`src/rtl/fifo_wr_arbiter.sv`:
```
// rtl/fifo_wr_arbiter.sv - round-robin arbiter sharing the single write port of simple_fifo
// Optional per-requester accept counters are enabled by defining FIFO_WR_ARBITER_STATS_EN.
module fifo_wr_arbiter #(
  parameter int WIDTH   = 8,
  parameter int DEPTH   = 32,
  parameter int NUM_REQ = 4
) (
  input  logic                         clk,
  input  logic                         rst_n,
  input  logic [NUM_REQ-1:0]           req_valid,
  input  logic [NUM_REQ*WIDTH-1:0]     req_data,
  output logic [NUM_REQ-1:0]           req_ready,
  input  logic                         flush,
  output logic                         fifo_wr,
  output logic [WIDTH-1:0]             fifo_data,
  output logic                         fifo_rst,
  input  logic                         fifo_rd,
  input  logic                         fifo_empty,
  output logic [$clog2(DEPTH+1)-1:0]   level
`ifdef FIFO_WR_ARBITER_STATS_EN
  ,
  output logic [NUM_REQ*16-1:0]        accept_cnt
`endif
);

  localparam int LW = $clog2(DEPTH+1);
  localparam int PW = $clog2(NUM_REQ);
  localparam logic [LW-1:0] LVL_MAX = LW'(DEPTH);

  logic [PW-1:0] ptr;
  logic [PW-1:0] grant_idx;
  logic          space;
  logic          accept;
  logic          pop;

  // level already counts in-flight writes, so the FIFO can never be written while full
  assign space = rst_n && (level < LVL_MAX) && !flush && !fifo_rst;
  assign pop   = fifo_rd && !fifo_empty;

  always_comb begin
    logic [PW-1:0] idx;
    idx       = '0;
    req_ready = '0;
    grant_idx = ptr;
    accept    = 1'b0;
    for (int k = 1; k <= NUM_REQ; k++) begin
      idx = PW'((int'(ptr) + k) % NUM_REQ);
      if (space && !accept && req_valid[idx]) begin
        accept    = 1'b1;
        grant_idx = idx;
      end
    end
    if (accept) begin
      req_ready[grant_idx] = 1'b1;
    end
  end

  always_ff @(posedge clk or negedge rst_n) begin
    if (!rst_n) begin
      fifo_wr   <= 1'b0;
      fifo_data <= '0;
      fifo_rst  <= 1'b0;
      level     <= '0;
      ptr       <= PW'(NUM_REQ-1);
    end else if (flush) begin
      fifo_rst <= 1'b1;
      fifo_wr  <= 1'b0;
      level    <= '0;
    end else begin
      fifo_rst <= 1'b0;
      fifo_wr  <= accept;
      if (accept) begin
        fifo_data <= req_data[grant_idx*WIDTH +: WIDTH];
        ptr       <= grant_idx;
      end
      // a pop seen at level 0 is a system error; clamp rather than wrap
      if (accept && !pop) begin
        level <= level + 1'b1;
      end else if (!accept && pop && level != '0) begin
        level <= level - 1'b1;
      end
    end
  end

`ifdef FIFO_WR_ARBITER_STATS_EN
  always_ff @(posedge clk or negedge rst_n) begin
    if (!rst_n) begin
      accept_cnt <= '0;
    end else if (flush) begin
      accept_cnt <= '0;
    end else begin
      for (int i = 0; i < NUM_REQ; i++) begin
        if (accept && grant_idx == PW'(i) && accept_cnt[i*16 +: 16] != 16'hFFFF) begin
          accept_cnt[i*16 +: 16] <= accept_cnt[i*16 +: 16] + 16'd1;
        end
      end
    end
  end
`endif

endmodule

```
`config.mk`:
```
export PLATFORM = ihp-sg13g2
export DESIGN_NAME = fifo_wr_arbiter
export DESIGN_NICKNAME = d
export VERILOG_FILES = /design/src/rtl/fifo_wr_arbiter.sv
export SDC_FILE = /design/constraint.sdc
export NUM_CORES = 1
export LEC_CHECK = 0
export BUFFER_PORTS_ARGS = -buffer_cell sg13g2_buf_2
export CAP_MARGIN = 20
export CELL_PAD_IN_SITES_DETAIL_PLACEMENT = 1
export CELL_PAD_IN_SITES_GLOBAL_PLACEMENT = 2
export CORE_AREA = 17 17 124 127
export CTS_CLUSTER_SIZE = 4
export DETAILED_ROUTE_END_ITERATION = 6
export DIE_AREA = 0 0 141 144
export PLACE_DENSITY = 0.84
export SETUP_SLACK_MARGIN = 0.02
export SYNTH_ARGS = -nofsm -noshare
export SYNTH_HDL_FRONTEND = slang
export SYNTH_SLANG_ARGS = --single-unit
```
`constraint.sdc`:
```
create_clock -name clk -period 1.2 [get_ports clk]
set_input_delay 0.12 -clock clk [delete_from_list [all_inputs] [get_ports clk]]
set_output_delay 0.12 -clock clk [all_outputs]
set_load 0.01 [all_outputs]
```
; ---- After elaboration in Yosys (flattened, before gate mapping)
; Cells that the tools add are included.
[word_totals]
reg_bits = 18
latch_bits = 0
mem_bits_rw = 0
mem_bits_ro = 0
input_bits = 41
output_inout_bits = 20
wordCells = 70
memories = 0
[op_classes]
n_addsub = 6
mul = 0
n_div = 0
magnitude_cmp = 7
eq_ne = 0
shift = 1
n_mux = 24
bitwise = 1
reduce_logical = 26
[op_table]
columns = cell, count
row1 = indexed part select 32 x 6 -> 8 bit, 1
row2 = two-way mux 6 bit, 3
row3 = logical AND 1 bit, 15
row4 = "less-than comparator 2 x 3 -> 1 bit, second input constant", 5
row5 = two-way mux 1 bit, 11
row6 = binary-select mux 1 bit (select 2 bit), 4
row7 = logical NOT 1 bit, 8
row8 = two-way mux 2 bit, 4
row9 = "adder 6 x 1 -> 6 bit, second input constant", 1
row10 = "less-than comparator 6 bit, second input constant", 1
row11 = nonzero test 6 bit, 1
row12 = "subtractor 6 x 1 -> 6 bit, second input constant", 1
row13 = "adder 2 x 1 -> 2 bit, second input constant", 2
row14 = "adder 2 bit, second input constant", 2
row15 = two-way mux 4 bit, 1
row16 = nonzero test 3 bit, 1
row17 = demux 1 bit (select 2 bit), 1
row18 = ">= comparator 2 x 1 -> 1 bit, second input constant", 1
row19 = AND reduction 2 bit, 1
row20 = inverter 1 bit, 1

; ---- Depth between registers and ports, before layout
; Gate-level depths: netlist of the first run.
[depth]
word_depth = 24
mapped_depth = 8
depth_no_buf = 6

; ---- Worst setup path after synthesis of the first run
; No wires, ideal clock.
[synth_path]
path_kind = register to register
startpoint = reg level[5]
endpoint = reg fifo_data[0]
t_arrival_ns = 1.173
required_ns = 1.082
setup_slack_ns = -0.091
stages_incl_launch_ff = 9
path_buffers = 2
cell_sequence = dfrbpq_1 or2_1 buf_4 nor4_2 buf_8 nor2_1 a221oi_1 mux2_1 mux2_1
[synth_between]
elab_chain_cells = 19
elab_cells_between_ends = 24
cone_classes = order compare: 1 / shift: 1 / mux: 8 / reduce/logical: 14
[synth_lines]
columns = element, line
row1 = from (decl), 19  ; output logic [$clog2(DEPTH+1)-1:0] level
row2 = from (signal assigned), 78  ; level <= level + 1'b1;
row3 = from (signal assigned), 80  ; level <= level - 1'b1;
row4 = less-than comparator 6 bit *, 37  ; assign space = rst_n && (level < LVL_MAX) && !flush && !fifo_rst;
row5 = logical AND 1 bit * (3 in a row), 37
row6 = logical AND 1 bit, 48  ; if (space && !accept && req_valid[idx]) begin
row7 = two-way mux 1 bit, 48
row8 = logical NOT 1 bit, 48
row9 = logical AND 1 bit (2 in a row), 48
row10 = two-way mux 1 bit, 48
row11 = logical NOT 1 bit, 48
row12 = logical AND 1 bit (2 in a row), 48
row13 = two-way mux 1 bit, 48
row14 = logical NOT 1 bit, 48
row15 = logical AND 1 bit (2 in a row), 48
row16 = two-way mux 2 bit or two-way mux 1 bit (tied branches), 48
row17 = indexed part select 32 x 6 -> 8 bit or AND reduction 2 bit (tied branches), -
row18 = to (signal assigned), 73  ; fifo_data <= req_data[grant_idx*WIDTH +: WIDTH];
row19 = to (decl), 15  ; output logic [WIDTH-1:0] fifo_data,
; Mark *: on every way between the ends. The rest lies on a longest branch, timed or not.
; A chain may end at the register's enable or synchronous reset.

; ---- Final worst setup path of the first run
[layout_path]
startpoint = reg fifo_rst
endpoint = reg fifo_data[0]
[layout_between]
elab_chain_cells = 17
elab_cells_between_ends = 22
cone_classes = shift: 1 / mux: 8 / reduce/logical: 13
[layout_lines]
columns = element, line
row1 = from (decl), 16  ; output logic fifo_rst,
row2 = from (signal assigned), 62  ; fifo_rst <= 1'b0;
row3 = from (signal assigned), 66  ; fifo_rst <= 1'b1;
row4 = from (signal assigned), 70  ; fifo_rst <= 1'b0;
row5 = logical NOT 1 bit *, 37
row6 = logical AND 1 bit *, 37
row7 = logical AND 1 bit, 48
row8 = two-way mux 1 bit, 48
row9 = logical NOT 1 bit, 48
row10 = logical AND 1 bit (2 in a row), 48
row11 = two-way mux 1 bit, 48
row12 = logical NOT 1 bit, 48
row13 = logical AND 1 bit (2 in a row), 48
row14 = two-way mux 1 bit, 48
row15 = logical NOT 1 bit, 48
row16 = logical AND 1 bit (2 in a row), 48
row17 = two-way mux 2 bit or two-way mux 1 bit (tied branches), 48
row18 = indexed part select 32 x 6 -> 8 bit or AND reduction 2 bit (tied branches), -
; Marks and branches as above.

==> results.sh, run 1 <==
export IMPL_status="finished with violations"
export IMPL_violations="negative setup slack"
export IMPL_multiInputGateArea_mm2=0.00199
export IMPL_clock_root_buffer="buf_4"
export IMPL_ios=61
export IMPL_antenna_found_initial=0
export IMPL_die_x_um=141
export IMPL_yosys_warnings=1
export IMPL_drv_fanout=0
export IMPL_core_area_mm2=0.0113
export IMPL_cpMostUsedCell="mux2_1"
export IMPL_synth_fp_nets=279
export IMPL_leakage_nw=418
export IMPL_die_height_um=144
export IMPL_crit_path_cell_trace="nand2b_2 -> nor4_2 -> buf_4 -> buf_2 -> nor2_1 -> a221oi_1 -> mux2_1 -> mux2_1"
export IMPL_drc_errors=0
export IMPL_nets=397
export IMPL_hold_viol=0
export IMPL_antenna_left=0
export IMPL_start_kind="flop"
export IMPL_setup_ws_ns=-0.0980
export IMPL_seq_area_frac_synth_pct=27.2
export IMPL_p_comb_share_pct=53.7
export IMPL_cts_hold_buf=0
export IMPL_overflow=0
export IMPL_cpPeakStageDelay_ns=0.22
export IMPL_ys_seq_elements=18
export IMPL_cts_path_max_buffers=2
export IMPL_crit_type="reg2reg"
export IMPL_ff_latch_area_um2=887
export IMPL_swShare_pct=34.1
export IMPL_wl_per_cell_um=27.4
export IMPL_fin_crit_ns=1.30
export IMPL_track_usage_pct=6.57
export IMPL_synth_cell_types=32
export IMPL_gp_congestion=0.501
export IMPL_timing_fmax_ghz=0.770
export IMPL_finalCritPeriodShare_pct=108
export IMPL_numCtsBuffers=5
export IMPL_avgSynthCellArea_um2=13.6
export IMPL_drt_iter0_drc=136
export IMPL_maxSlewViolCount=0
export IMPL_cpMaxStageDelayCell="nor4_2"
export IMPL_syn_inst=238
export IMPL_syn_area_mm2=0.00325
export IMPL_crit_family="simple AND/OR/NAND/NOR gates"
export IMPL_endpoint_kind="flop"
export IMPL_finClkSkew_ns=0.0103
export IMPL_initial_utilization_pct=28.8
export IMPL_htree_levels=2
export IMPL_diodes=0
export IMPL_clk_pin_slew_worst_paths_ns=0.04
export IMPL_rows=28
export IMPL_power_switching_w=0.00111
export IMPL_p_per_area_mw_per_mm2=751
export IMPL_p_seq_share_pct=36.5
export IMPL_fillers=880
export IMPL_hpwl_um=8140
export IMPL_irDropWorstVdd_mv=4.46
export IMPL_hp_class="in2reg"
export IMPL_maxCapViolCount=0
export IMPL_route_vias_total=2086
export IMPL_timing_critical_path_arrival_ns=1.37
export IMPL_fin_util_pct=38.5
export IMPL_die_area_mm2=0.0203
export IMPL_layout_drive_gt1_share_pct=31.4
export IMPL_setup_viol=15
export IMPL_grt_first_pass_wirelength_um=15200
export IMPL_tap_cells=0
export IMPL_clockPowerShare_pct=9.9
export IMPL_wl_um=9770
export IMPL_dr_pass1_iters=4
export IMPL_cts_tree="done"
export IMPL_p_int_w=0.00215
export IMPL_area_delta_synth_final_pct=33.8
export IMPL_grt_max_degree=9
export IMPL_vias_per_cell=5.84
export IMPL_required_ns=1.27
export IMPL_slew_headroom_pct=88.7
export IMPL_worst_pin_slew_ns=0.283
export IMPL_first_global_vias=2247
export IMPL_port_buffer_count=60
export IMPL_cts_sinks=18
export IMPL_critical_path_max_fanout=6
export IMPL_clock_latency_ns=0.20
export IMPL_grt_setup_unrepaired="yes"
export IMPL_dp_worst_setup_slack_ns=-0.0788
export IMPL_path_buf_inv=2
power by group through the flow:
stage | combinational, W | sequential (W) | clock [W]
floorplan | 0.00113 | 0.00118 | 0
global placement | 0.00160 | 0.00119 | 0
detailed placement | 0.00166 | 0.00119 | 0
CTS | 0.00171 | 0.00119 | 0.000323
global route | 0.00192 | 0.00121 | 0.000355
finish | 0.00175 | 0.00119 | 0.000322
layer usage:
layer   up-vias  GRT usage (%)  wire length, µm
Metal4        0              0              148
Metal2      954           17.0             5410
Metal3       33           9.97             4210
Metal5        -              0                0
Metal1     1099              -                -
synthesized netlist by cell type (all sizes together):
master,number,area (µm²)
nand3,2,18.1
mux2,14,254
a21oi,6,59.9
or2,17,160
a221oi,17,247
nor2b,4,36.3
nand4,17,185
nand2,10,76.2
nand2b,13,123
and3,1,12.7
dfrbpq,18,882
or3,2,25.4
nor4,3,54.4
and2,3,27.2
o21ai,21,191
or4,1,14.5
nor3,19,180
nor2,27,200
xnor2,5,72.6
inv,18,98.0
mux4,1,38.1
buf,19,292
stage by stage:
stage | instance area (µm²) | setup TNS [ns] | total power, W | hold WS, ns | std cells
floorplan | 3250 | -0.317 | 0.00231 | 0.152 | 238
detailed placement | 4050 | -0.702 | 0.00285 | 0.320 | 333
finish | 4340 | -0.747 | 0.00326 | 0.203 | 357
global placement | 4050 | -0.0906 | 0.00279 | 0.306 | 333
global route | 4340 | -2.37 | 0.00348 | 0.205 | 357
CTS | 4260 | -0.649 | 0.00322 | 0.197 | 352
path summary, 6_finish.rpt:
path                                               start                  endpoint  slack (ns)  depth (start not counted)
max in group asynchronous                          rst_n      level[3]$_DFFE_PN0P_        0.38                          4
min in group asynchronous                          rst_n      level[1]$_DFFE_PN0P_        0.29                          2
worst max-delay path                  fifo_rst$_DFF_PN0_  fifo_data[0]$_DFFE_PN0P_        -0.1                          8
worst max register to register        fifo_rst$_DFF_PN0_  fifo_data[0]$_DFFE_PN0P_        -0.1                          8
worst min-delay path                               flush        fifo_rst$_DFF_PN0_        0.20                          2
worst min register to register  fifo_data[0]$_DFFE_PN0P_  fifo_data[0]$_DFFE_PN0P_        0.34                          1
cell type report:
class,instances,area share [%]
repair buffers,130,29.3
flip-flops and latches,18,20.4
clock inverters,2,0.251
clock buffers,6,1.84
inverters,18,2.26
multi-input cells,183,45.9
state kept, by name, summed over array words and instances (netlist names):
register	flops
ptr	2
fifo_wr	1
fifo_data	8
fifo_rst	1
level	6
cells in the final DEF (no fill, tap or decap), drive strengths merged, types with 5 or more instances in the layout:
| cell type | count |
|---|---|
| inv | 20 |
| dfrbpq | 18 |
| nand2b | 13 |
| o21ai | 21 |
| nor3 | 19 |
| nand2 | 10 |
| a21oi | 6 |
| nor2 | 27 |
| xnor2 | 5 |
| a221oi | 17 |
| or2 | 17 |
| mux2 | 14 |
| nand4 | 17 |
| buf | 136 |
kinds of logic after synthesis:
| logic type | after synthesis | share of synthesized area, % |
|---|---|---|
| AO/OA/AOI/OAI | 44 | 15.3 |
| XOR/XNOR | 5 | 2.24 |
| buffers and inverters | 37 | 12.0 |
| flip-flops | 18 | 27.2 |
| multiplexers | 15 | 9.00 |
| AND/OR/NAND/NOR | 119 | 34.3 |
repair_timing:
item / in CTS / in global routing
setup endpoints to repair: 14 / 18
pin swaps: 10 / 5
setup buffers: 11 / 5
gates resized for setup: 7 / 6
Note: power is estimated with default switching activity, not from simulation.
==> run 2: changes to the inputs <==
==> constraint.sdc (replaced) <==
create_clock -name clk -period 1.2 [get_ports clk]
set_input_delay 0.36 -clock clk [delete_from_list [all_inputs] [get_ports clk]]
set_output_delay 0.36 -clock clk [all_outputs]
set_load 0.01 [all_outputs]
==> run 2 against run 1 <==
The run still ends with negative setup slack unresolved. Critical path depth shrank 2. Count of clock-buffer cells in the layout shrank 1. Register-to-register slack got worse by 0.08 ns. Fmax fell by 13%. Sequential share of layout area fell by 1.3 points. Worst setup slack lost 0.19 ns. Power rose by 1.8%. Design area up 6.5%. Core utilization up 2.5 points. Wire length down 2.9%. Cell count increased by 2.8%. Largest cell class unchanged.
==> results.sh, run 2 (synthesized netlist as in run 1, its figures left out) <==
export IMPL_status="finished with violations"
export IMPL_violations="negative setup slack"
export IMPL_largest_reg_flops=8
export IMPL_grt_max_degree=9
export IMPL_nets=408
export IMPL_top_regs="fifo_data (8), level (6), ptr (2)"
export IMPL_critical_path_max_fanout=5
export IMPL_overflow=0
export IMPL_drv_fanout=0
export IMPL_endpoint_kind="output port"
export IMPL_drc_errors=0
export IMPL_clock_latency_ns=0.19
export IMPL_p_per_area_mw_per_mm2=718
export IMPL_path_buf_inv=2
export IMPL_path_depth=6
export IMPL_total_power_w=0.00332
export IMPL_htree_levels=2
export IMPL_layout_common_cells="73 x buf_2, 49 x buf_1, 25 x nor2_1"
export IMPL_cpPeakStageDelay_ns=0.18
export IMPL_cts_sinks=18
export IMPL_initial_utilization_pct=28.8
export IMPL_holdPathStages=1
export IMPL_gp_congestion=0.487
export IMPL_clock_root_buffer="buf_4"
export IMPL_hold_start="fifo_data[1]$_DFFE_PN0P_"
export IMPL_core_area_mm2=0.0113
export IMPL_area_delta_synth_final_pct=42.4
export IMPL_tap_cells=0
export IMPL_r2r_start="fifo_rst$_DFF_PN0_"
export IMPL_start_kind="input pin"
export IMPL_route_vias_total=2100
export IMPL_wl_per_cell_um=25.8
export IMPL_final_common_cell="buf_2"
export IMPL_dr_pass1_iters=4
export IMPL_port_buffer_count=60
export IMPL_timing_fmax_ghz=0.672
export IMPL_rows=28
export IMPL_diodes=0
export IMPL_first_global_vias=2213
export IMPL_crit_path_cell_trace="buf_16 -> or2_2 -> nor3_2 -> nor2b_2 -> nor2b_1 -> buf_2"
export IMPL_clk_pin_slew_worst_paths_ns=0.04
export IMPL_antenna_left=0
export IMPL_setup_ws_ns=-0.288
export IMPL_die_height_um=144
export IMPL_maxCapViolCount=0
export IMPL_slew_headroom_pct=91.1
export IMPL_place_area_mm2=0.00418
export IMPL_maxSlewViolCount=0
export IMPL_hp_class="reg2reg"
export IMPL_antenna_found_initial=0
export IMPL_ios=61
export IMPL_finClkSkew_ns=0.00406
export IMPL_hpwl_um=7630
export IMPL_timing_critical_path_arrival_ns=1.13
export IMPL_setup_viol=17
export IMPL_reg2reg_to="fifo_data[1]$_DFFE_PN0P_"
export IMPL_drt_iter0_drc=132
export IMPL_crit_type="in2out"
export IMPL_track_usage_pct=6.20
export IMPL_leakage_nw=405
export IMPL_largest_register="fifo_data"
export IMPL_fin_util_pct=41.0
export IMPL_final_cell_area_mm2=0.00462
export IMPL_layout_drive_gt1_share_pct=34.6
export IMPL_finalCritPeriodShare_pct=124
export IMPL_cts_hold_buf=0
export IMPL_grt_first_pass_wirelength_um=14600
export IMPL_crit_family="simple AND/OR/NAND/NOR gates"
export IMPL_hold_viol=0
export IMPL_die_x_um=141
export IMPL_required_ns=0.84
export IMPL_irDropWorstVdd_mv=9.63
export IMPL_numCtsBuffers=5
export IMPL_cts_path_max_buffers=2
export IMPL_worst_pin_slew_ns=0.223
export IMPL_ff2ff_path_depth=9
export IMPL_regToRegSetupSlack_ns=-0.18
export IMPL_hold_end="fifo_data[1]$_DFFE_PN0P_"
export IMPL_die_area_mm2=0.0203
export IMPL_grt_setup_unrepaired="yes"
export IMPL_fin_crit_ns=1.49
export IMPL_cpMaxStageDelayCell="nor3_2"
export IMPL_cts_tree="done"
export IMPL_vias_per_cell=5.72
export IMPL_wl_um=9480
export IMPL_tns_ns=-2.39
-- run 2: cell types whose count changed in the layout (fill, tap and decap cells not counted), sizes merged --
cell / previous run / this run
buf: 136 / 146
-- run 2: layout make-up --
class	count	area, µm²
Timing Repair Buffer	141	1480
Clock buffer	5	72.6
Clock inverter	2	10.9
Multi-Input combinational cell	183	2080
Inverter	18	98.0
Fill cell	866	6660
Sequential cell	18	884
-- run 2: layer usage --
metal | part of all wire [%] | vias to the layer above | wire, µm | GRT usage (%)
Metal2 | 55 | 946 | 5250 | 15.7
Metal1 | - | 1120 | - | -
Metal5 | 0 | - | 0 | 0
Metal4 | 1.5 | 0 | 147 | 0
Metal3 | 43 | 34 | 4090 | 9.69
-- run 2: worst max path at each step --
| stage | endpoint | slack [ns] | startpoint |
|---|---|---|---|
| 2_1_floorplan | req_ready[0] | -0.37 | flush |
| 4_1_cts | req_ready[0] | -0.32 | flush |
| 3_3_place_gp | fifo_data[3]$_DFFE_PN0P_ | -0.37 | req_valid[2] |
| 5_1_grt | req_ready[2] | -0.37 | req_valid[2] |
| 6_report | req_ready[3] | -0.29 | flush |
| 3_5_place_dp | fifo_data[3]$_DFFE_PN0P_ | -0.40 | req_valid[2] |
-- run 2: report_power, final --
part           internal (W)  total, W  switching, W
clock              0.000158  0.000307      0.000149
combinational      0.000957   0.00184      0.000884
sequential          0.00108   0.00117     0.0000906
total               0.00220   0.00332       0.00112
-- run 2: repair_timing --
action / in CTS / in global routing
pin swaps: 7 / 4
setup buffers: 5 / 8
hold endpoints to repair: 0 / 0
resized for setup: 28 / 12
setup endpoints to repair: 18 / 18
-- run 2: metrics by stage --
stage | worst slack (ns) | instances | hold slack, ns
finish | -0.288 | 367 | 0.319
global route | -0.366 | 367 | 0.343
CTS | -0.322 | 359 | 0.324
global placement | -0.367 | 347 | 0.304
floorplan | -0.370 | 238 | 0.311
detailed placement | -0.395 | 347 | 0.313
